This design was run with a modified .lib file in place of the original IHP SG13G2 PDK's. Gate delays, capacitances and power were changed (see the excerpt below), so these are not the results of the original IHP SG13G2. The PDK's .lef, .gds and wire RC files are unchanged.

### src/rtl/mem_sram_responder_pkg.sv
// Shared constants and FSM encoding for the SRAM load/store responder.
package mem_sram_responder_pkg;

    localparam int unsigned REGISTER_LEN    = 32;
    localparam int unsigned REG_ADDRESS_LEN = 4;
    localparam int unsigned ADDRESS_LEN     = 18;
    localparam int unsigned SRAM_DATA_LEN   = 16;
    localparam int unsigned MEM_BASE        = 1024;
    localparam int unsigned CNT_W           = 3;

    typedef enum logic [1:0] {
        ST_IDLE = 2'd0,
        ST_LO   = 2'd1,
        ST_HI   = 2'd2,
        ST_DONE = 2'd3
    } state_t;

endpackage

### src/rtl/mem_sram_responder_if.sv
// Half-word asynchronous SRAM bus; master is the responder, slave is the memory.
interface mem_sram_responder_if
    import mem_sram_responder_pkg::*;
#(
    parameter int unsigned ADDR_W = ADDRESS_LEN,
    parameter int unsigned DATA_W = SRAM_DATA_LEN
);

    logic [ADDR_W-1:0] addr;
    logic [DATA_W-1:0] wdata;
    logic [DATA_W-1:0] rdata;
    logic              we_n;
    logic              oe_n;

    modport master (output addr, output wdata, output we_n, output oe_n, input rdata);
    modport slave  (input addr, input wdata, input we_n, input oe_n, output rdata);

endinterface

### src/rtl/mem_sram_responder_sram_phase_timer.sv
// Counts the cycles an SRAM phase is held and flags the last one.
module mem_sram_responder_sram_phase_timer
    import mem_sram_responder_pkg::*;
#(
    parameter int unsigned WAIT_CYCLES = 1
) (
    input  logic clk,
    input  logic rst_n,
    input  logic run,
    output logic tc_c
);

    logic [CNT_W-1:0] cnt;

    assign tc_c = run && (cnt == CNT_W'(WAIT_CYCLES));

    // Restarts from zero whenever a phase ends or no phase is active.
    always_ff @(posedge clk or negedge rst_n) begin
        if (!rst_n) begin
            cnt <= '0;
        end else if (run && !tc_c) begin
            cnt <= cnt + CNT_W'(1);
        end else begin
            cnt <= '0;
        end
    end

endmodule

### src/rtl/mem_sram_responder.sv
// Load/store responder: each 32-bit access runs as two half-word phases on a 16-bit async SRAM.
// Defining MEM_ADDR_CHECK_EN adds address validation and a sticky addr_err output.
module mem_sram_responder
    import mem_sram_responder_pkg::*;
#(
    parameter int unsigned DATA_LEN    = REGISTER_LEN,
    parameter int unsigned SRAM_ADDR_W = ADDRESS_LEN,
    parameter int unsigned SRAM_DATA_W = SRAM_DATA_LEN,
    parameter int unsigned MEM_BASE    = mem_sram_responder_pkg::MEM_BASE,
    parameter int unsigned WAIT_CYCLES = 1
) (
    input  logic                       clk,
    input  logic                       rst,
    input  logic                       wb_en_in,
    input  logic                       mem_r_en_in,
    input  logic                       mem_w_en_in,
    input  logic [REG_ADDRESS_LEN-1:0] dest_in,
    input  logic [DATA_LEN-1:0]        alu_res_in,
    input  logic [DATA_LEN-1:0]        val_Rm_in,
    output logic                       wb_en_out,
    output logic                       mem_r_en_out,
    output logic [REG_ADDRESS_LEN-1:0] dest_out,
    output logic [DATA_LEN-1:0]        alu_res_out,
    output logic [DATA_LEN-1:0]        mem_data_out,
    output logic                       ready,
`ifdef MEM_ADDR_CHECK_EN
    output logic                       addr_err,
`endif
    mem_sram_responder_if.master       sram
);

    localparam int unsigned IDX_W  = SRAM_ADDR_W - 1;
    localparam int unsigned HALF_W = SRAM_DATA_W;

    state_t                  state, state_nx;
    logic                    op_read, op_read_nx;
    logic [DATA_LEN-1:0]     data_reg, data_nx;
    logic [SRAM_ADDR_W-1:0]  addr_nx;
    logic [HALF_W-1:0]       wdata_nx;
    logic                    we_n_nx, oe_n_nx;
    logic [DATA_LEN-1:0]     offset_c;
    logic [IDX_W-1:0]        word_idx_c;
    logic                    req_c, addr_bad_c, phase_c, tc_c;
`ifdef MEM_ADDR_CHECK_EN
    logic                    err_nx;
`endif

    assign wb_en_out    = wb_en_in;
    assign mem_r_en_out = mem_r_en_in;
    assign dest_out     = dest_in;
    assign alu_res_out  = alu_res_in;
    assign mem_data_out = data_reg;

    // A non-memory instruction never stalls; a memory one is released only in DONE.
    assign req_c = mem_r_en_in | mem_w_en_in;
    assign ready = ~req_c | (state == ST_DONE);

    assign offset_c   = alu_res_in - DATA_LEN'(MEM_BASE);
    assign word_idx_c = IDX_W'(offset_c >> 2);
    assign phase_c    = (state == ST_LO) || (state == ST_HI);

`ifdef MEM_ADDR_CHECK_EN
    assign addr_bad_c = (alu_res_in < DATA_LEN'(MEM_BASE)) ||
                        (alu_res_in[1:0] != 2'b00) ||
                        ((offset_c >> (IDX_W + 2)) != '0);
`else
    assign addr_bad_c = 1'b0;
`endif

    mem_sram_responder_sram_phase_timer #(
        .WAIT_CYCLES (WAIT_CYCLES)
    ) u_phase_timer (
        .clk   (clk),
        .rst_n (rst),
        .run   (phase_c),
        .tc_c  (tc_c)
    );

    // Next state, read capture, and SRAM strobes for the state being entered.
    always_comb begin
        state_nx   = state;
        op_read_nx = op_read;
        data_nx    = data_reg;
        addr_nx    = '0;
        wdata_nx   = '0;
        we_n_nx    = 1'b1;
        oe_n_nx    = 1'b1;
`ifdef MEM_ADDR_CHECK_EN
        err_nx     = addr_err;
`endif

        unique case (state)
            ST_IDLE: begin
                if (req_c) begin
                    op_read_nx = mem_r_en_in;
                    if (addr_bad_c) begin
                        state_nx = ST_DONE;
                        data_nx  = '0;
`ifdef MEM_ADDR_CHECK_EN
                        err_nx   = 1'b1;
`endif
                    end else begin
                        state_nx = ST_LO;
                    end
                end
            end
            ST_LO: begin
                if (tc_c) begin
                    if (op_read) data_nx[HALF_W-1:0] = sram.rdata;
                    state_nx = ST_HI;
                end
            end
            ST_HI: begin
                if (tc_c) begin
                    if (op_read) data_nx[DATA_LEN-1:HALF_W] = sram.rdata;
                    state_nx = ST_DONE;
                end
            end
            ST_DONE: state_nx = ST_IDLE;
        endcase

        case (state_nx)
            ST_LO: begin
                addr_nx = {word_idx_c, 1'b0};
                if (op_read_nx) begin
                    oe_n_nx = 1'b0;
                end else begin
                    we_n_nx  = 1'b0;
                    wdata_nx = val_Rm_in[HALF_W-1:0];
                end
            end
            ST_HI: begin
                addr_nx = {word_idx_c, 1'b1};
                if (op_read_nx) begin
                    oe_n_nx = 1'b0;
                end else begin
                    we_n_nx  = 1'b0;
                    wdata_nx = val_Rm_in[DATA_LEN-1:HALF_W];
                end
            end
            default: ;
        endcase
    end

    always_ff @(posedge clk or negedge rst) begin
        if (!rst) begin
            state      <= ST_IDLE;
            op_read    <= 1'b0;
            data_reg   <= '0;
            sram.addr  <= '0;
            sram.wdata <= '0;
            sram.we_n  <= 1'b1;
            sram.oe_n  <= 1'b1;
        end else begin
            state      <= state_nx;
            op_read    <= op_read_nx;
            data_reg   <= data_nx;
            sram.addr  <= addr_nx;
            sram.wdata <= wdata_nx;
            sram.we_n  <= we_n_nx;
            sram.oe_n  <= oe_n_nx;
        end
    end

`ifdef MEM_ADDR_CHECK_EN
    // Sticky until reset.
    always_ff @(posedge clk or negedge rst) begin
        if (!rst) begin
            addr_err <= 1'b0;
        end else begin
            addr_err <= err_nx;
        end
    end
`endif

endmodule
### src/flat_wrapper.sv
// flat-port wrapper written by rule: the top's interface ports become plain ports
module mem_sram_responder_flat import mem_sram_responder_pkg::*;
#(
    parameter int unsigned DATA_LEN    = REGISTER_LEN,
    parameter int unsigned SRAM_ADDR_W = ADDRESS_LEN,
    parameter int unsigned SRAM_DATA_W = SRAM_DATA_LEN,
    parameter int unsigned MEM_BASE    = mem_sram_responder_pkg::MEM_BASE,
    parameter int unsigned WAIT_CYCLES = 1
)
  (clk, rst, wb_en_in, mem_r_en_in, mem_w_en_in, dest_in, alu_res_in, val_Rm_in, wb_en_out, mem_r_en_out, dest_out, alu_res_out, mem_data_out, ready, sram_addr, sram_wdata, sram_we_n, sram_oe_n, sram_rdata);
  mem_sram_responder_if sram_i ();
  input  logic clk;
  input  logic rst;
  input  logic wb_en_in;
  input  logic mem_r_en_in;
  input  logic mem_w_en_in;
  input  logic [REG_ADDRESS_LEN-1:0] dest_in;
  input  logic [DATA_LEN-1:0] alu_res_in;
  input  logic [DATA_LEN-1:0] val_Rm_in;
  output logic wb_en_out;
  output logic mem_r_en_out;
  output logic [REG_ADDRESS_LEN-1:0] dest_out;
  output logic [DATA_LEN-1:0] alu_res_out;
  output logic [DATA_LEN-1:0] mem_data_out;
  output logic ready;
  output wire logic [$bits(sram_i.addr)-1:0] sram_addr;
  output wire logic [$bits(sram_i.wdata)-1:0] sram_wdata;
  output wire logic [$bits(sram_i.we_n)-1:0] sram_we_n;
  output wire logic [$bits(sram_i.oe_n)-1:0] sram_oe_n;
  input wire logic [$bits(sram_i.rdata)-1:0] sram_rdata;
  assign sram_addr = sram_i.addr;
  assign sram_wdata = sram_i.wdata;
  assign sram_we_n = sram_i.we_n;
  assign sram_oe_n = sram_i.oe_n;
  assign sram_i.rdata = sram_rdata;
  mem_sram_responder #(.DATA_LEN(DATA_LEN), .SRAM_ADDR_W(SRAM_ADDR_W), .SRAM_DATA_W(SRAM_DATA_W), .MEM_BASE(MEM_BASE), .WAIT_CYCLES(WAIT_CYCLES)) u_core (.clk(clk), .rst(rst), .wb_en_in(wb_en_in), .mem_r_en_in(mem_r_en_in), .mem_w_en_in(mem_w_en_in), .dest_in(dest_in), .alu_res_in(alu_res_in), .val_Rm_in(val_Rm_in), .wb_en_out(wb_en_out), .mem_r_en_out(mem_r_en_out), .dest_out(dest_out), .alu_res_out(alu_res_out), .mem_data_out(mem_data_out), .ready(ready), .sram(sram_i));
endmodule
### config.mk
export PLATFORM = ihp-sg13g2
export DESIGN_NAME = mem_sram_responder_flat
export DESIGN_NICKNAME = d
export VERILOG_FILES = /design/src/rtl/mem_sram_responder_pkg.sv /design/src/rtl/mem_sram_responder_if.sv /design/src/rtl/mem_sram_responder_sram_phase_timer.sv /design/src/rtl/mem_sram_responder.sv /design/src/flat_wrapper.sv
export SDC_FILE = /design/constraint.sdc
export NUM_CORES = 1
export LEC_CHECK = 0
export ABC_AREA = 1
export BUFFER_PORTS_ARGS = -buffer_cell sg13g2_buf_4
export CAP_MARGIN = 5
export CORE_AREA = 20 20 131 134
export CTS_CLUSTER_SIZE = 8
export DETAILED_ROUTE_END_ITERATION = 12
export DIE_AREA = 0 0 151 154
export LIB_FILES = /design/modified/sg13g2_stdcell_typ_1p20V_25C.lib
export PLACE_DENSITY_LB_ADDON = 0.25
export SYNTH_ARGS = -nofsm -noshare
export SYNTH_HDL_FRONTEND = slang
export SYNTH_HIERARCHICAL = 1
export SYNTH_SLANG_ARGS = --single-unit
### constraint.sdc
create_clock -name clk -period 2.1 [get_ports clk]
set_clock_uncertainty 0.15 [all_clocks]
set_input_delay 0.315 -clock clk [delete_from_list [all_inputs] [get_ports clk]]
set_output_delay 0.315 -clock clk [all_outputs]
set_load 0.02 [all_outputs]
### ihp-sg13g2_excerpts/config.mk
# From ihp-sg13g2/config.mk (excerpt)
# The design's config.mk overrides what is set with ?=.
export DONT_USE_CELLS += \
sg13g2_lgcp_1 \
sg13g2_sighold \
sg13g2_slgcp_1 \
sg13g2_dfrbp_2
export CORE_MARGIN ?= 17.5
export PLACE_DENSITY ?= 0.65
export MIN_ROUTING_LAYER    ?= Metal2
export MAX_ROUTING_LAYER    ?= Metal5
### ihp-sg13g2_excerpts/tech.lef
# From ihp-sg13g2/lef/sg13g2_tech.lef (excerpt)
LAYER Metal2
  TYPE ROUTING ;
  DIRECTION VERTICAL ;
  PITCH 0.48 ;
  WIDTH 0.20 ;
END Metal2
LAYER Metal3
  TYPE ROUTING ;
  DIRECTION HORIZONTAL ;
  PITCH 0.42 ;
  WIDTH 0.20 ;
END Metal3
LAYER Metal4
  TYPE ROUTING ;
  DIRECTION VERTICAL ;
  PITCH 0.48 ;
  WIDTH 0.20 ;
END Metal4
LAYER Metal5
  TYPE ROUTING ;
  DIRECTION HORIZONTAL ;
  PITCH 0.42 ;
  WIDTH 0.20 ;
END Metal5
# From ihp-sg13g2/lef/sg13g2_stdcell.lef (excerpt)
SITE CoreSite
  CLASS CORE ;
  SIZE 0.48 BY 3.78 ;
END CoreSite
### ihp-sg13g2_excerpts/setRC.tcl
# From ihp-sg13g2/setRC.tcl (excerpt)
# kohm/um and pF/um, for estimates until the routed wires are extracted.
set_layer_rc -layer Metal2 -resistance 2.53519E-03 -capacitance 1.69121E-04
set_layer_rc -layer Metal3 -resistance 1.54329E-03 -capacitance 1.82832E-04
set_layer_rc -layer Metal4 -resistance 6.31424E-04 -capacitance 1.66454E-04
set_layer_rc -layer Metal5 -resistance 6.84051E-04 -capacitance 8.57431E-05
set_wire_rc -signal -resistance 2.07259E-03 -capacitance 1.73072E-04
set_wire_rc -clock -resistance 2.48603E-03 -capacitance 1.44812E-04
### ihp-sg13g2_excerpts/modified/cells.lib
/* modified .lib: these are not the original PDK's values */
/* An excerpt, not the whole library; the values are the modified ones that the flow read. Cells:
   for some kinds of gate, the type with the most instances after synthesis (run 1). It also covers
   part of the worst setup path after synthesis (run 1). Some of that path's arcs have their delay
   table, with only the index points near the path's slews and loads. Further tables are examples,
   with their first few index points only. Other cells, attributes and tables are omitted. */
/* /design/modified/sg13g2_stdcell_typ_1p20V_25C.lib (modified) */
library (sg13g2_stdcell_typ_1p20V_25C) {
  delay_model : table_lookup;
  capacitive_load_unit (1,pf);
  leakage_power_unit : "1pW";
  time_unit : "1ns";
  voltage_unit : "1V";
  input_threshold_pct_fall : 50;
  input_threshold_pct_rise : 50;
  nom_voltage : 1.2;
  output_threshold_pct_fall : 50;
  output_threshold_pct_rise : 50;
  slew_lower_threshold_pct_fall : 20;
  slew_lower_threshold_pct_rise : 20;
  slew_upper_threshold_pct_fall : 80;
  slew_upper_threshold_pct_rise : 80;
  power_lut_template (POWER_7x7ds1) {
    variable_1 : input_transition_time;
    variable_2 : total_output_net_capacitance;
  }
  lu_table_template (TIMING_DELAY_7x7ds1) {
    variable_1 : input_net_transition;
    variable_2 : total_output_net_capacitance;
  }
  power_lut_template (passive_POWER_7x1ds1) {
    variable_1 : input_transition_time;
  }
  cell (sg13g2_a21oi_1) {
    area : 9.072;
    cell_leakage_power : 58.3833;
    pin (Y) {
      direction : "output";
      function : "!((A1*A2)+B1)";
      timing () {
        related_pin : "A1";
        timing_sense : negative_unate;
        timing_type : combinational;
        cell_rise (TIMING_DELAY_7x7ds1) {
          index_1 ("0.0186, 0.0966, 0.174");
          index_2 ("0.001, 0.0234");
          values ( \
            "0.0417501, 0.159046", \
            "0.0646565, 0.187934", \
            "0.0771956, 0.212222" \
          );
        }
      }
      internal_power () {
        related_pin : "B1";
        rise_power (POWER_7x7ds1) {
          index_1 ("0.0186, 0.0966");
          index_2 ("0.001, 0.0234, 0.039");
          values ( \
            "0.00326307, 0.00391413, 0.00385407", \
            "0.00317658, 0.00355201, 0.0036219" \
          );
        }
      }
    }
    pin (A1) {
      direction : "input";
      capacitance : 0.00358656;
    }
    pin (A2) {
      direction : "input";
      capacitance : 0.00362889;
    }
    pin (B1) {
      direction : "input";
      capacitance : 0.00342517;
    }
  }
  cell (sg13g2_and2_1) {
    area : 9.072;
    cell_leakage_power : 75.6855;
    pin (X) {
      direction : "output";
      function : "(A*B)";
      timing () {
        related_pin : "B";
        timing_sense : positive_unate;
        timing_type : combinational;
        cell_rise (TIMING_DELAY_7x7ds1) {
          index_1 ("0.0186, 0.0966");
          index_2 ("0.001, 0.0234");
          values ( \
            "0.0403927, 0.079633", \
            "0.0580157, 0.097706" \
          );
        }
      }
    }
    pin (A) {
      direction : "input";
      capacitance : 0.00322905;
    }
    pin (B) {
      direction : "input";
      capacitance : 0.00322087;
    }
  }
  cell (sg13g2_and3_1) {
    area : 12.7008;
    pin (X) {
      direction : "output";
      function : "(A*B*C)";
      timing () {
        related_pin : "B";
        timing_sense : positive_unate;
        timing_type : combinational;
        cell_rise (TIMING_DELAY_7x7ds1) {
          index_1 ("0.0186, 0.0966");
          index_2 ("0.001, 0.0234");
          values ( \
            "0.0564897, 0.099506", \
            "0.0739752, 0.117402" \
          );
        }
      }
    }
    pin (A) {
      direction : "input";
      capacitance : 0.00322036;
    }
    pin (B) {
      direction : "input";
      capacitance : 0.0031933;
    }
    pin (C) {
      direction : "input";
      capacitance : 0.00320355;
    }
  }
  cell (sg13g2_buf_1) {
    area : 7.2576;
    cell_leakage_power : 69.4997;
    pin (X) {
      direction : "output";
      function : "A";
    }
    pin (A) {
      direction : "input";
      capacitance : 0.00269343;
    }
  }
  cell (sg13g2_buf_8) {
    area : 23.5872;
    pin (X) {
      direction : "output";
      function : "A";
      timing () {
        related_pin : "A";
        timing_sense : positive_unate;
        timing_type : combinational;
        cell_rise (TIMING_DELAY_7x7ds1) {
          index_1 ("0.0966, 0.174");
          index_2 ("0.001, 0.1872");
          values ( \
            "0.0918049, 0.164341", \
            "0.11591, 0.190371" \
          );
        }
      }
    }
    pin (A) {
      direction : "input";
      capacitance : 0.0101933;
    }
  }
  cell (sg13g2_dfrbpq_1) {
    area : 48.9888;
    cell_leakage_power : 260.363;
    pin (Q) {
      direction : "output";
      function : "IQ";
      timing () {
        related_pin : "CLK";
        timing_sense : non_unate;
        timing_type : rising_edge;
        cell_rise (TIMING_DELAY_7x7ds1) {
          index_1 ("0.0186, 0.0966");
          index_2 ("0.001, 0.0234");
          values ( \
            "0.132865, 0.188323", \
            "0.164801, 0.220747" \
          );
        }
      }
    }
    pin (CLK) {
      direction : "input";
      capacitance : 0.00357289;
      internal_power () {
        rise_power (passive_POWER_7x1ds1) {
          index_1 ("0.0186, 0.0966");
          values ( \
            "0.0122619, 0.0118332" \
          );
        }
      }
    }
    pin (D) {
      direction : "input";
      capacitance : 0.00183131;
    }
    pin (RESET_B) {
      direction : "input";
      capacitance : 0.00656179;
    }
    ff (IQ,IQN) {
      clear : "RESET_B'";
      clocked_on : "CLK";
      next_state : "D";
    }
  }
  cell (sg13g2_inv_1) {
    area : 5.4432;
    cell_leakage_power : 34.0217;
    pin (Y) {
      direction : "output";
      function : "!(A)";
      timing () {
        related_pin : "A";
        timing_sense : negative_unate;
        timing_type : combinational;
        cell_fall (TIMING_DELAY_7x7ds1) {
          index_1 ("0.0186, 0.0966, 0.174");
          index_2 ("0.001, 0.0234, 0.039");
          values ( \
            "0.019685, 0.0714267, 0.105542", \
            "0.0392874, 0.116671, 0.153927", \
            "0.0499027, 0.150376, 0.19421" \
          );
        }
      }
    }
    pin (A) {
      direction : "input";
      capacitance : 0.00369901;
    }
  }
  cell (sg13g2_nand2_1) {
    area : 7.2576;
    cell_leakage_power : 36.5605;
    pin (Y) {
      direction : "output";
      function : "!(A*B)";
    }
    pin (A) {
      direction : "input";
      capacitance : 0.00375171;
    }
    pin (B) {
      direction : "input";
      capacitance : 0.00387156;
    }
  }
  cell (sg13g2_nand2_2) {
    area : 10.8864;
    pin (Y) {
      direction : "output";
      function : "!(A*B)";
      timing () {
        related_pin : "A";
        timing_sense : negative_unate;
        timing_type : combinational;
        cell_rise (TIMING_DELAY_7x7ds1) {
          index_1 ("0.0186, 0.0966");
          index_2 ("0.001, 0.0468, 0.078");
          values ( \
            "0.0153336, 0.0650198, 0.0975495", \
            "0.0292289, 0.097014, 0.130672" \
          );
        }
      }
    }
    pin (A) {
      direction : "input";
      capacitance : 0.00726911;
    }
    pin (B) {
      direction : "input";
      capacitance : 0.00742707;
    }
  }
  cell (sg13g2_nor2_1) {
    area : 7.2576;
    cell_leakage_power : 33.9986;
    pin (Y) {
      direction : "output";
      function : "!(A+B)";
      internal_power () {
        related_pin : "B";
        rise_power (POWER_7x7ds1) {
          index_1 ("0.0186, 0.0966, 0.174");
          index_2 ("0.001, 0.0234, 0.039");
          values ( \
            "0.0033279, 0.00395035, 0.00395408", \
            "0.00320362, 0.00357298, 0.0036259", \
            "0.00343319, 0.00354003, 0.00356839" \
          );
        }
      }
    }
    pin (A) {
      direction : "input";
      capacitance : 0.00374004;
    }
    pin (B) {
      direction : "input";
      capacitance : 0.00359044;
    }
  }
  cell (sg13g2_nor2_2) {
    area : 10.8864;
    pin (Y) {
      direction : "output";
      function : "!(A+B)";
      timing () {
        related_pin : "B";
        timing_sense : negative_unate;
        timing_type : combinational;
        cell_rise (TIMING_DELAY_7x7ds1) {
          index_1 ("0.0186, 0.0966");
          index_2 ("0.001, 0.0234, 0.039, 0.0648");
          values ( \
            "0.0201896, 0.0645562, 0.0942338, 0.142845", \
            "0.0335302, 0.0866073, 0.116951, 0.165903" \
          );
        }
      }
    }
    pin (A) {
      direction : "input";
      capacitance : 0.00713808;
    }
    pin (B) {
      direction : "input";
      capacitance : 0.00689331;
    }
  }
  cell (sg13g2_o21ai_1) {
    area : 9.072;
    cell_leakage_power : 56.988;
    pin (Y) {
      direction : "output";
      function : "!((A1+A2)*B1)";
      timing () {
        related_pin : "A1";
        timing_sense : negative_unate;
        timing_type : combinational;
        cell_rise (TIMING_DELAY_7x7ds1) {
          index_1 ("0.0186, 0.0966");
          index_2 ("0.001, 0.0234, 0.039");
          values ( \
            "0.0655047, 0.219154, 0.324364", \
            "0.0934413, 0.250911, 0.356399" \
          );
        }
      }
    }
    pin (A1) {
      direction : "input";
      capacitance : 0.00407958;
    }
    pin (A2) {
      direction : "input";
      capacitance : 0.00404213;
    }
    pin (B1) {
      direction : "input";
      capacitance : 0.00388365;
    }
  }
  cell (sg13g2_xnor2_1) {
    area : 14.5152;
    cell_leakage_power : 83.7498;
    pin (Y) {
      direction : "output";
      function : "!(A^B)";
      timing () {
        related_pin : "A";
        timing_sense : non_unate;
        timing_type : combinational;
        cell_rise (TIMING_DELAY_7x7ds1) {
          index_1 ("0.0186, 0.0966, 0.174");
          index_2 ("0.001, 0.0234, 0.039");
          values ( \
            "0.0364454, 0.124898, 0.185152", \
            "0.0548983, 0.146451, 0.206949", \
            "0.0663616, 0.165066, 0.226087" \
          );
        }
      }
    }
    pin (A) {
      direction : "input";
      capacitance : 0.00680237;
    }
    pin (B) {
      direction : "input";
      capacitance : 0.00615686;
    }
  }
}
(results with the modified .lib)
=== After elaboration in Yosys (flattened, before gate mapping) ===
Index checks and enable logic that the tools add are counted.

* Reductions and logical operators: 8
* Bitwise logic cells: 3
* Add/sub/neg operators: 2
* Muxes and demuxes: 15
* Equality and inequality tests: 6

{| class="wikitable"
|+ Operators with widths
! kind !! number
|-
| $pmux W18 S2 || 1
|-
| $mux W16 || 2
|-
| $pmux W16 S2 || 1
|-
| $sub A19 B11 Y19 const B || 1
|-
| $pmux W2 S4 || 1
|-
| $eq A2 B2 Y1 const B || 3
|-
| $mux W1 || 6
|-
| $mux W2 || 3
|-
| $reduce_and A3 Y1 || 2
|-
| $eq A2 B1 Y1 const B || 2
|-
| $add A3 B1 Y3 const B || 1
|-
| $eq A3 B1 Y1 const B || 1
|-
| $mux W3 || 1
|-
| $logic_and A1 B1 Y1 || 2
|-
| $logic_not A2 Y1 || 1
|-
| $or A1 B1 Y1 || 2
|-
| $reduce_or A2 Y1 || 1
|-
| $logic_not A1 Y1 || 1
|-
| $logic_or A1 B1 Y1 || 1
|-
| $not A1 Y1 || 1
|}

* Logic and storage cells: 43
* Flip-flop bits (word level): 74

=== Longest topological paths before layout ===
Gate-level depths: netlist (run 1).

* Depth after elaboration: 8
* Gate-level depth with buffers: 14
* Gate-level depth less buffers: 13

=== Hierarchy ===
Netlist (run 1), hierarchy kept.

{| class="wikitable"
|+ Modules (own cells, without submodules)
! module !! area an instance (µm²) !! seq. area each (µm²) !! instances !! cells an instance
|-
| mem_sram_responder || 5711.7 || 3478.2 || 1 || 337
|-
| mem_sram_responder_sram_phase_timer || 268.5 || 147.0 || 1 || 14
|}

=== Worst setup path before layout (run 1) ===
Ideal clock, no wire load.

* Path kind: flip-flop to flip-flop
* Start: reg u_core.state[1]
* End: reg, netlist name u_core/sram.wdata[6]
* Data required time: 1.851 ns
* Slack: 0.860 ns
* Clock period less this slack: 1.240 ns
* Stages on the path, launching flop included: 15
* Library setup time: 0.099 ns
* Data arrival time: 0.992 ns
* Cell sequence: dfrbpq_1 inv_1 nor2_1 inv_1 nand2_1 and3_1 and2_1 nor2_1 nand2_2 nand2_2 nor2_2 buf_8 nand2_2 and2_1 nor2_2

* Cells in the longest elaborated chain, start to end: 7

{| class="wikitable"
|+ Ends and longest elaborated chain
! item !! RTL line !! source
|-
| start: declaration || mem_sram_responder.sv:35 || <nowiki>state_t state, state_nx;</nowiki>
|-
| start signal: assignment || mem_sram_responder.sv:155 || <nowiki>state <= state_nx;</nowiki>
|-
| $eq A2 B1 Y1 / $eq A2 B2 Y1 (equally long branches) || mem_sram_responder.sv:60 || <nowiki>assign phase_c = (state == ST_LO) || (state == ST_HI);</nowiki>
|-
| $logic_or A1 B1 Y1 * || mem_sram_responder.sv:60 ||
|-
| net u_core.phase_c || mem_sram_responder.sv:43 || <nowiki>logic req_c, addr_bad_c, phase_c, tc_c;</nowiki>
|-
| $logic_and A1 B1 Y1 * || mem_sram_responder_sram_phase_timer.sv:15 || <nowiki>assign tc_c = run && (cnt == CNT_W'(WAIT_CYCLES));</nowiki>
|-
| net u_core.tc_c || mem_sram_responder.sv:43 ||
|-
| $mux W2 (on tied branches) || mem_sram_responder.sv:114, mem_sram_responder.sv:108 ||
|-
| $pmux W2 S4 * || mem_sram_responder.sv:92 || <nowiki>unique case (state)</nowiki>
|-
| net u_core.state_nx[0] || mem_sram_responder.sv:35 ||
|-
| $eq A2 B2 Y1 / $eq A2 B1 Y1 (equally long branches) || mem_sram_responder.sv:122 || <nowiki>case (state_nx)</nowiki>
|-
| $pmux W16 S2 * || mem_sram_responder.sv:122 ||
|-
| net u_core.wdata_nx[6] || mem_sram_responder.sv:39 || <nowiki>logic [HALF_W-1:0] wdata_nx;</nowiki>
|}

Mark *: on every way through the listed nets, which the timed path passes. The rest lies on a longest branch.
A chain may end at the register's enable or synchronous reset.

=== Worst setup path after layout (run 1) ===
* Start: reg u_core.state[1]
* End: reg, netlist name u_core/sram.wdata[9]

* Cells in the longest elaborated chain, start to end: 7

{| class="wikitable"
|+ Ends and longest elaborated chain
! item !! RTL line
|-
| $eq A2 B1 Y1 / $eq A2 B2 Y1 (equally long branches) || mem_sram_responder.sv:60
|-
| $logic_or A1 B1 Y1 * || mem_sram_responder.sv:60
|-
| net u_core.phase_c || mem_sram_responder.sv:43
|-
| $logic_and A1 B1 Y1 * || mem_sram_responder_sram_phase_timer.sv:15
|-
| net u_core.tc_c || mem_sram_responder.sv:43
|-
| $mux W2 (on tied branches) || mem_sram_responder.sv:114, mem_sram_responder.sv:108
|-
| $pmux W2 S4 * || mem_sram_responder.sv:92
|-
| $eq A2 B2 Y1 / $eq A2 B1 Y1 (equally long branches) || mem_sram_responder.sv:122
|-
| $pmux W16 S2 * || mem_sram_responder.sv:122
|-
| net u_core.wdata_nx[9] || mem_sram_responder.sv:39
|}

Marks and branches as above.

=== Cells and area after synthesis (run 1), for the excerpt's cell types ===
{| class="wikitable"
|+ Instances and area
! cell type !! number !! total area (µm²)
|-
| dfrbpq_1 || 74 || 3625.2
|-
| nor2_1 || 48 || 348.4
|-
| a21oi_1 || 39 || 353.8
|-
| buf_1 || 38 || 275.8
|-
| inv_1 || 32 || 174.2
|-
| nand2_1 || 31 || 225.0
|-
| nor2_2 || 19 || 206.8
|-
| and2_1 || 18 || 163.3
|-
| nand2_2 || 12 || 130.6
|-
| buf_8 || 3 || 70.8
|-
| xnor2_1 || 2 || 29.0
|-
| and3_1 || 1 || 12.7
|-
| o21ai_1 || 1 || 9.1
|-
| types not in the excerpt (12) || 33 || 355.6
|-
| total || 351 || 5980.3
|}

=== Slew, load and delay along the worst setup path after synthesis (run 1) ===
Ideal clock, no wire load.

* Path kind: flip-flop to flip-flop
* Clock arrival at the launching flip-flop: 0.0000 ns

{| class="wikitable"
|+ Arc by arc
! cell type !! timing arc !! edge in and out !! input transition (ns) !! output load (pF) !! cell delay (ns)
|-
| dfrbpq_1 || CLK -> Q || rise -> rise || 0.0000 || 0.0179 || 0.1671
|-
| inv_1 || A -> Y || rise -> fall || 0.0698 || 0.0143 || 0.0734
|-
| nor2_1 || B -> Y || fall -> rise || 0.0576 || 0.0106 || 0.0693
|-
| inv_1 || A -> Y || rise -> fall || 0.0715 || 0.0104 || 0.0620
|-
| nand2_1 || A -> Y || fall -> rise || 0.0468 || 0.0107 || 0.0461
|-
| and3_1 || B -> X || rise -> rise || 0.0456 || 0.0111 || 0.0821
|-
| and2_1 || B -> X || rise -> rise || 0.0360 || 0.0105 || 0.0611
|-
| nor2_1 || B -> Y || rise -> fall || 0.0326 || 0.0072 || 0.0268
|-
| nand2_2 || A -> Y || fall -> rise || 0.0275 || 0.0152 || 0.0330
|-
| nand2_2 || B -> Y || rise -> fall || 0.0351 || 0.0086 || 0.0416
|-
| nor2_2 || B -> Y || fall -> rise || 0.0308 || 0.0441 || 0.1074
|-
| buf_8 || A -> X || rise -> rise || 0.1280 || 0.0683 || 0.1281
|-
| nand2_2 || A -> Y || rise -> fall || 0.0498 || 0.0032 || 0.0311
|-
| and2_1 || A -> X || fall -> fall || 0.0214 || 0.0067 || 0.0410
|-
| nor2_2 || B -> Y || fall -> rise || 0.0183 || 0.0018 || 0.0218
|}

* Data arrival time: 0.9916 ns
* Data required time: 1.8512 ns
* Slack: 0.8596 ns

(results with the modified .lib)
==> results by stage, run 1 <==
STA:
- The final total negative setup slack is 0 ps.
- Based on the critical path, the design can be clocked at up to 0.519 GHz.
- The final number of hold-violating endpoints came to 0.
- The number of max-fanout violations in the final report came to 1.
- In the finished design, the share of the clock period the worst path needs comes to 0.918.
- Measured against its own limit, the worst slew margin works out to 0.886.
- The max-slew violation total from the final report is 0.
- Setup repair after global routing left no endpoint under its margin.
- The setup slack after layout is 171 ps.
- The final setup violation count is 0.
- For the pin with the worst max-slew slack, the measured transition is 286 ps.
- The worst path in the final design needs a cycle of 1930 ps, including I/O delays and setup.

Synthesis:
- The flip-flop and latch count after synthesis is 74.
- The Yosys step of the flow raised 5 warnings.
- After synthesis, the netlist uses 25 different library cells.
- Sorting the synthesized cells by area gives the leading types as dfrbpq_1, a21oi_1, nor2_1.
- The commonest cells after synthesis are dfrbpq_1, nor2_1, a21oi_1, buf_1, inv_1.
- For this run, the register share of the synthesized area comes to 0.606.
- The number of nets handed over by synthesis was 440.
- For this run, the leading register cell type out of synthesis is dfrbpq_1.
- The most frequently used cell type in the post-synthesis netlist is dfrbpq_1.
- The fraction of post-synthesis cell area in the top cell type by area is 0.606.
- The total standard cell area after synthesis is 0.00598 mm2.
- The count of mapped cells out of synthesis is 351.
- The synthesized area divided by synthesized cell count is 17.0 um2.
- dfrbpq_1 takes more of the synthesized area than any other cell.

Placed design:
- The placer congestion estimate is 0.573.
- The placed wire-length estimate after detailed placement is 11300 um.
- Including well taps, the total number of placed cells is 489.
- Timing analysis after detailed placement gives a worst setup slack of 520 ps.
- The number of port buffers is 155.

Worst setup path:
- The worst register-to-register path has a depth of 15.
- The data required time at the worst endpoint is 2200 ps.
- Traced cell by cell, the critical path runs through inv_1, nor2_1, inv_1, nand2_1, and3_1, and2_1, nor2_1, nand2_2, inv_2, buf_1, buf_1, nand2_1, and2_1, dlygate4sd3_1, nor2_2.
- The setup path with the least slack is of type flip-flop to flip-flop.
- In this run the critical register-to-register path is launched from u_core/state[1].
- The category of the worst setup path capture point is a flip-flop.
- The cell with the largest stage delay on the worst path is dlygate4sd3_1.
- The buffering stage count on the worst path with inverters included is 6.
- The dominant delay contributor by cell family on the critical path is buffers and inverters.
- The worst register-to-register path ends at u_core/sram.wdata[9].
- In this design, the stage delay of the slowest critical-path cell is 390 ps.
- In this run the worst path has a maximum fanout of 8.
- Data arrives at the worst endpoint at 2030 ps.
- The critical path launch point type is a flip-flop.
- The worst reg-to-reg setup slack is 170 ps.

Global route:
- The largest net degree at the start of global routing is 17.
- Global routing finished with a remaining overflow of 0.
- The global-route wire length before repair is 22500 um.
- Across every metal layer, demand over resource in global routing totals 0.0901.
- The via count of the first global-routing pass is 3047.
- The initial antenna violation count is 0.

Clocking:
- At the later pin of the worst-skew pair, clock insertion delay measures 350 ps.
- The CTS tree is built.
- The clock passes through at most 2 buffers.
- Clock-pin slew was measured on the worst setup and hold paths at 30 ps.
- Buffers inserted during clock tree synthesis total 17.
- The number of H-tree levels is 4.
- In this run the post-CTS setup repair buffer count came out at 0.
- Clock tree synthesis selected as its root buffer the cell buf_4.
- Counting every sink on the clock net gives 74.

Detailed routing:
- Dividing the detail-routed wire length by the instance count gives 27.0 um.
- The routed wire length is 15500 um.
- The wire length on Metal4 is 414 um.
- The number of detailed-route iterations in the first pass is 4.
- The starting DRC count in detailed routing is 158.
- For this run, design rule violations remaining after detail routing come to 0.
- The routed length on Metal3 is 6670 um.
- The number of vias after detailed routing is 3004.
- Once detail routing completed, the nets flagged for antenna violations numbered 0.
- The wire length on Metal2 is 8440 um.
- The detailed-route vias per instance is 5.22.

Layout:
- From synthesis to final layout, the design area changed by 58.9%.
- The number of antenna repair diodes is 0.
- Summing all multi-input logic gate instances after layout gives 0.00174 mm2.
- The footprint of the flip-flops and latches is 0.00363 mm2.
- Counting the fill cells in the layout gives 451.
- The number of nets in the final layout is 660.
- The finished layout holds 575 standard cells, fillers aside.
- In the final layout, the share of cells above drive strength 1 is 0.381.

Hold path:
- The path class of the tightest hold or removal check is input pin to flip-flop.
- Counting instances, the worst hold path has a depth of 3.
- The end point of the worst hold path is u_core/sram.addr[14].
- The worst hold path begins at alu_res_in[15].

Floorplan:
- The tap cell count is 0.
- After floorplanning, the core was divided into 29 placement rows.
- The total area inside the core boundary comes to 0.0121 mm2.
- The initial utilization of the core area, before any placement, comes to 0.494.
- The total I/O pin count is 196.
- The die is 154 um tall.
- The die area is 0.0233 mm2.
- From left edge to right edge, the die measures 151 um.

Power and ir drop:
- Total power for the finished layout comes to 6530 uW.
- For this design the ratio of total power to cell area is 687 mW/mm2.
- Summed over all cells, the static leakage comes to 0.166 uW.
- IR analysis of the VDD net gives a maximum drop of 0.00588 V.

Outcome:
- The final reports fail on max-fanout violations.
- The run finished, with violations left.

Flow run:
- The tool flagged a number of max-cap violations equal to 0.
==> metal layers <==
layer / global-route usage / vias up / share of wire
Metal5: 0 / - / 0
Metal4: 0.000778 / 0 / 0.027
Metal3: 0.135 / 73 / 0.43
Metal2: 0.235 / 1381 / 0.54
Metal1: - / 1550 / -
==> state kept, by name, indices dropped and copies added, names as in the netlist <==
register                  cells
u_core/sram.we_n              1
u_core/sram.wdata            16
u_core/sram.addr             18
u_core/u_phase_timer/cnt      3
u_core/sram.oe_n              1
u_core/mem_data_out          32
u_core/state                  2
u_core/op_read                1
==> worst reg2reg max path: stages (launching register included) <==
cell and delay [ps]:
dfrbpq_1 180, inv_1 90, nor2_1 50, inv_1 60, nand2_1 80, and3_1 70, and2_1 50, nor2_1 50
nand2_2 50, inv_2 60, buf_1 160, buf_1 220, nand2_1 70, and2_1 50, dlygate4sd3_1 390, nor2_2 30
==> how the worst max path moves through the flow <==
stage / startpoint / end / depth (start not counted)
2_1_floorplan: u_core/state[1] / u_core/sram.wdata[6] / 14
3_3_place_gp: u_core/state[1] / u_core/sram.wdata[15] / 15
3_5_place_dp: u_core/state[1] / u_core/sram.wdata[2] / 15
4_1_cts: u_core/state[1] / u_core/sram.wdata[2] / 16
5_1_grt: u_core/state[1] / u_core/sram.wdata[9] / 15
6_report: u_core/state[1] / u_core/sram.wdata[9] / 15
==> placed cells by master, fill, tap and decap left out <==
| master | count |
|---|---|
| dfrbpq_1 | 74 |
| buf_4 | 157 |
| nor2_2 | 19 |
| nor2b_2 | 7 |
| buf_2 | 2 |
| xor2_1 | 1 |
| inv_2 | 3 |
| nor3_1 | 4 |
| xnor2_1 | 2 |
| nor2_1 | 48 |
| dlygate4sd3_1 | 63 |
| buf_8 | 16 |
| nand2_2 | 12 |
| a21oi_2 | 1 |
| nor2b_1 | 4 |
| a21o_1 | 1 |
| and3_1 | 1 |
| o21ai_1 | 1 |
| and2_1 | 18 |
| nand3_1 | 2 |
| buf_1 | 28 |
| a21oi_1 | 39 |
| nand2_1 | 31 |
| nor3_2 | 2 |
| nand4_1 | 1 |
| inv_1 | 38 |
==> stage by stage <==
stage | hold WS (ps) | instance area [um2] | utilization
after floorplan | 85.2 | 5980 | -
after global placement | 91.2 | 8050 | 0.665
after detailed placement | 91.6 | 8050 | 0.665
after CTS | 1.61 | 9470 | 0.782
after global routing | 13.4 | 9500 | 0.785
final | 25.5 | 9500 | 0.785
==> report_power, final <==
part	switching, uW	internal [uW]
Clock	428	720
Sequential	172	2870
Combinational	1060	1280
Total	1660	4870
==> kinds of logic (layout without fill, tap and decap cells) <==
logic type	count (synthesis)	in the layout	synth area share
and+or+nand+nor	149	149	0.219
DFF	74	74	0.606
xor gates and xnor gates	3	3	0.00728
buffers and inverters	83	307	0.102
AOI/OAI and AO/OA	42	42	0.0652
==> what timing repair did <==
item | 4_1_cts | 5_1_grt
hold buffers | 61 | 2
setup endpoints to repair | 0 | 1
gates resized for setup | 0 | 1
hold endpoints to repair | 59 | 2
==> area by class of cell <==
class	instances	share of cell area
clock buffers	17	0.0412
clock inverters	6	0.00344
flip-flops and latches	74	0.381
multi-input cells	194	0.183
repair buffers	249	0.370
inverters	35	0.0206
Power figures use the tool's default switching activity.
==> inputs of run 2 (changes only) <==
- ABC_AREA: 1 -> 0
- CORE_AREA: 20 20 131 134 -> 20 20 128 131
- DIE_AREA: 0 0 151 154 -> 0 0 148 151
(results with the modified .lib)
==> results by stage, run 2 <==
Layout:
- The flip-flop count of the largest register after layout came to 32 (unchanged).
- The post-layout instance count excluding filler cells is 471 (-18%).
- The final-layout fill cell count is 383 (-15%).
- The final standard cell utilization of the core is 0.792 (+0.00679).
- The commonest non-fill, non-tap cell in the layout is buf_4.
- The library cells used most frequently in the layout, excluding fill and tap cells, are buf_4, dfrbpq_1, dlygate4sd3_1.
- The post-synthesis to final-layout area growth is 61.1%.
- The share of layout cells above drive strength 1 is 0.393 (+0.0119).
- The number of antenna repair diodes is 0 (unchanged).
- The number of nets in the final layout is 556 (-16%).
- The area of all placed cells without fillers is 0.00901 mm2 (-5.2%).

Power and ir drop:
- The cell-internal power is 5390 uW (+11%).
- The worst ir drop on vdd is 0.0102 V (+74%).
- The sequential power share was 0.460 (-0.006).
- The relative contribution of combinational cells to total power is 0.376 (+0.018).
- The relative contribution of the clock network to total power is 0.164 (-0.012).
- The power spent charging and discharging nets is 1640 uW (-1.1%).
- The leakage power of the design is 0.162 uW (-2.6%).
- The power density relative to cell area came to 780 mW/mm2 (+13%).
- The switching fraction of total power came to 0.233 (-0.0206).

Hold path:
- In this run the worst hold path is classified as input pin to flip-flop.

Global route:
- The overall routing resource usage is 0.0870 (-0.00310).
- The largest net degree at the start of global routing is 17 (unchanged).
- The initial antenna violation count is 0 (unchanged).
- The remaining global-route overflow is 0 (unchanged).
- The via count of the first global-routing pass is 2689 (-12%).
- The global-route wire length before repair is 20400 um (-9.3%).

Synthesis:
- The number of nets produced by synthesis is 342 (-22%).
- The synthesized area divided by synthesized cell count is 22.1 um2 (+30%).
- Sorting the synthesized cells by how often they occur yields dfrbpq_1, buf_1, mux2_1, nor2_1, a22oi_1.
- The number of warnings issued by yosys is 5 (unchanged).
- The top cell type by total area after synthesis is dfrbpq_1.
- The most frequently used cell type in the post-synthesis netlist is dfrbpq_1.
- The count of mapped cells out of synthesis is 253 (-28%).
- The flip-flop and latch count after synthesis is 74 (unchanged).
- The portion of the post-synthesis area used by sequential elements came to 0.648 (+0.0420).
- The fraction of post-synthesis cell area in the top cell type by area came to 0.648 (+0.0420).
- The total standard cell area after synthesis is 0.00559 mm2 (-6.5%).
- The number of unique standard cell types used by synthesis is 28 (+12%).
- After synthesis, the cell types taking the most area are dfrbpq_1, mux2_1, buf_1.
- For this run, the leading register cell type out of synthesis is dfrbpq_1.

STA:
- The max-slew violation total from the final report is 0 (unchanged).
- The shortest clock period the worst path allows after layout is 2020 ps (+87.0 ps).
- The worst hold slack is 17.3 ps (-8.18 ps).
- The final number of hold-violating endpoints was 0 (unchanged).
- The number of max-fanout violations in the final report is 1 (unchanged).
- The final total negative setup slack is 0 ps (unchanged).
- The timing-limited maximum frequency is 0.496 GHz (-4.3%).
- Setup repair after global routing could not meet its margin everywhere.
- The worst relative slew slack is 0.839 (-0.0471).
- The part of the cycle the worst path needs was 0.960 (+0.0414).
- The transition time of the tightest slew-check pin is 404 ps (+118 ps).
- The final setup violation count came to 0 (unchanged).

Placed design:
- The placer congestion estimate came to 0.596 (+3.9%).
- The post-placement cell area is 0.00762 mm2 (-5.3%).
- The cell total after placement was 389 (-20%).
- The number of port buffers was 155 (unchanged).
- The placed wire-length estimate after detailed placement is 10900 um (-3.6%).

Detailed routing:
- The detailed-route vias per instance is 5.38 (+3.0%).
- The routed length per placed instance was 30.1 um (+12%).
- The wire length on Metal2 is 7170 um (-15%).
- The number of detailed-route iterations in the first pass was 4 (unchanged).
- The number of routed nets with antenna violations is 0 (unchanged).
- The routed wire length is 14200 um (-8.7%).
- The number of vias after detailed routing is 2535 (-16%).
- The starting DRC count in detailed routing was 90 (-43%).
- The remaining routing DRC violations is 0 (unchanged).
- The routed length on Metal3 was 6690 um (+0.28%).
- The wire length on Metal4 is 319 um (-23%).

Worst setup path:
- The worst reg-to-reg setup slack is 80 ps (-90 ps).
- The data required time at the worst endpoint is 2200 ps (about the same).
- On the critical path, the stage with the largest delay is an instance of dlygate4sd3_1.
- The signal on the critical path passes through xor2_1, nor2b_1, nor2b_1, nand3b_1, o21ai_1, buf_2, a22oi_1, dlygate4sd3_1, nor2_1.
- STA classifies the critical path startpoint as a flip-flop.
- The longest individual stage delay on the worst path came to 390 ps (about the same).
- The buffering stage count on the worst path with inverters included was 2 (-4).
- The category of the most critical setup path is flip-flop to flip-flop.
- The largest fanout on the critical path is 8 (unchanged).
- The critical path data arrival time is 2110 ps (+80 ps).
- The most prevalent standard cell on the critical path is nor2b_1.
- The dominant delay contributor by cell family on the critical path is buffers and inverters.
- The category of the worst setup path capture point is a flip-flop.

Floorplan:
- The tap cell count is 0 (unchanged).
- The initial cell density of the core was 0.492 (-0.00260).
- The die area is 0.0223 mm2 (-3.9%).
- The total I/O pin count is 196 (unchanged).
- The die boundary width came to 148 um (-2.0%).
- The core footprint came to 0.0114 mm2 (-6.0%).
- The floorplan row count came to 28 (-3.4%).
- The die height is 151 um (-1.9%).

Clocking:
- The clock sink count is 74 (unchanged).
- The total CTS buffers is 17 (unchanged).
- The post-CTS clock slew at the launch and capture registers of the worst setup and hold paths came to 40 ps (about the same).
- The CTS tree is built.
- The number of H-tree levels is 4 (unchanged).
- The setup fix buffers added after clock tree synthesis is 0 (unchanged).
- The cell sitting at the root of the clock tree is a buf_4.
- The maximum buffer depth of the clock tree is 2 (unchanged).
- The source-to-sink clock delay at the later pin of the worst-skew pair is 350 ps (about the same).

Outcome:
- The final reports fail on max-fanout violations.
- The run finished, with violations left.

Flow run:
- The total of max-cap violations is 0 (unchanged).
[run 2: changes by cell type in the layout (fill, tap and decap cells not counted), moves of 4 or more]
cell           delta
and2_1           -16
dlygate4sd3_1     -4
nand2_2          -11
mux2_2            +6
a21oi_1          -35
nand2_1          -27
nor2b_1           +9
mux2_1           +27
nor2_2           -17
inv_1            -27
nor2_1           -21
a22oi_1          +16
nor2b_2           -7
[run 2: through the flow]
stage               setup slack [ps]  power [uW]
CTS                              100        7020
finish                          84.4        7030
detailed placement               451        5600
global placement                 546        5540
global route                   -28.1        7280
floorplan                        710        4530
[run 2: logic make-up after synthesis]
| logic type | count (synthesis) | synth area share |
|---|---|---|
| mux | 33 | 0.109 |
| buf+inv | 52 | 0.0804 |
| xor+xnor | 6 | 0.0156 |
| flops | 74 | 0.648 |
| compound gates | 27 | 0.0511 |
| simple gates | 61 | 0.0957 |
[run 2: routing by layer]
metal,share of wire,up-vias,track usage
Metal4,0.022,0,0.00129
Metal3,0.47,55,0.141
Metal5,0,-,0
Metal2,0.51,1166,0.216
Metal1,-,1314,-
[run 2: power by group through the flow]
stage | sequential, uW | clock (uW) | combinational, uW
4_1_cts | 3240 | 1160 | 2620
5_1_grt | 3280 | 1220 | 2780
6_report | 3230 | 1150 | 2640
3_3_place_gp | 3240 | 0 | 2300
2_1_floorplan | 3490 | 0 | 1040
3_5_place_dp | 3260 | 0 | 2340
[run 2: worst reg2reg max path, delay by kind of cell (launching register included)]
| family | cells | stage delay [ps] |
|---|---|---|
| flops | 1 | 240 |
| xor+xnor | 1 | 160 |
| simple gates | 4 | 490 |
| buf+inv | 2 | 610 |
| compound gates | 2 | 260 |
[run 2: final timing paths]
| check | from | endpoint | depth (start not counted) |
|---|---|---|---|
| max | u_core/state[1] | u_core/sram.wdata[8] | 9 |
| min | sram_rdata[4] | u_core/mem_data_out[4] | 2 |
| max reg2reg | u_core/state[1] | u_core/sram.wdata[8] | 9 |
| min reg2reg | u_core/u_phase_timer/cnt[0] | u_core/u_phase_timer/cnt[0] | 1 |
| max in group asynchronous | rst | u_core/mem_data_out[31] | 3 |
| min in group asynchronous | rst | u_core/sram.wdata[7] | 2 |
[run 2: final cells by class]
| class | instances | area [um2] | share of cell area |
|---|---|---|---|
| sequential | 74 | 3630 | 0.402 |
| inverter | 5 | 27.2 | 0.00302 |
| clock inverter | 6 | 32.7 | 0.00362 |
| timing repair buffer | 242 | 3420 | 0.379 |
| clock buffer | 17 | 392 | 0.0435 |
| multi-input combinational | 127 | 1520 | 0.168 |
[run 2: timing repair]
| action | 4_1_cts | 5_1_grt |
|---|---|---|
| hold buffers | 49 | 10 |
| setup endpoints to repair | 0 | 12 |
| endpoints found under the hold margin | 33 | 14 |
| resized for setup | 0 | 1 |
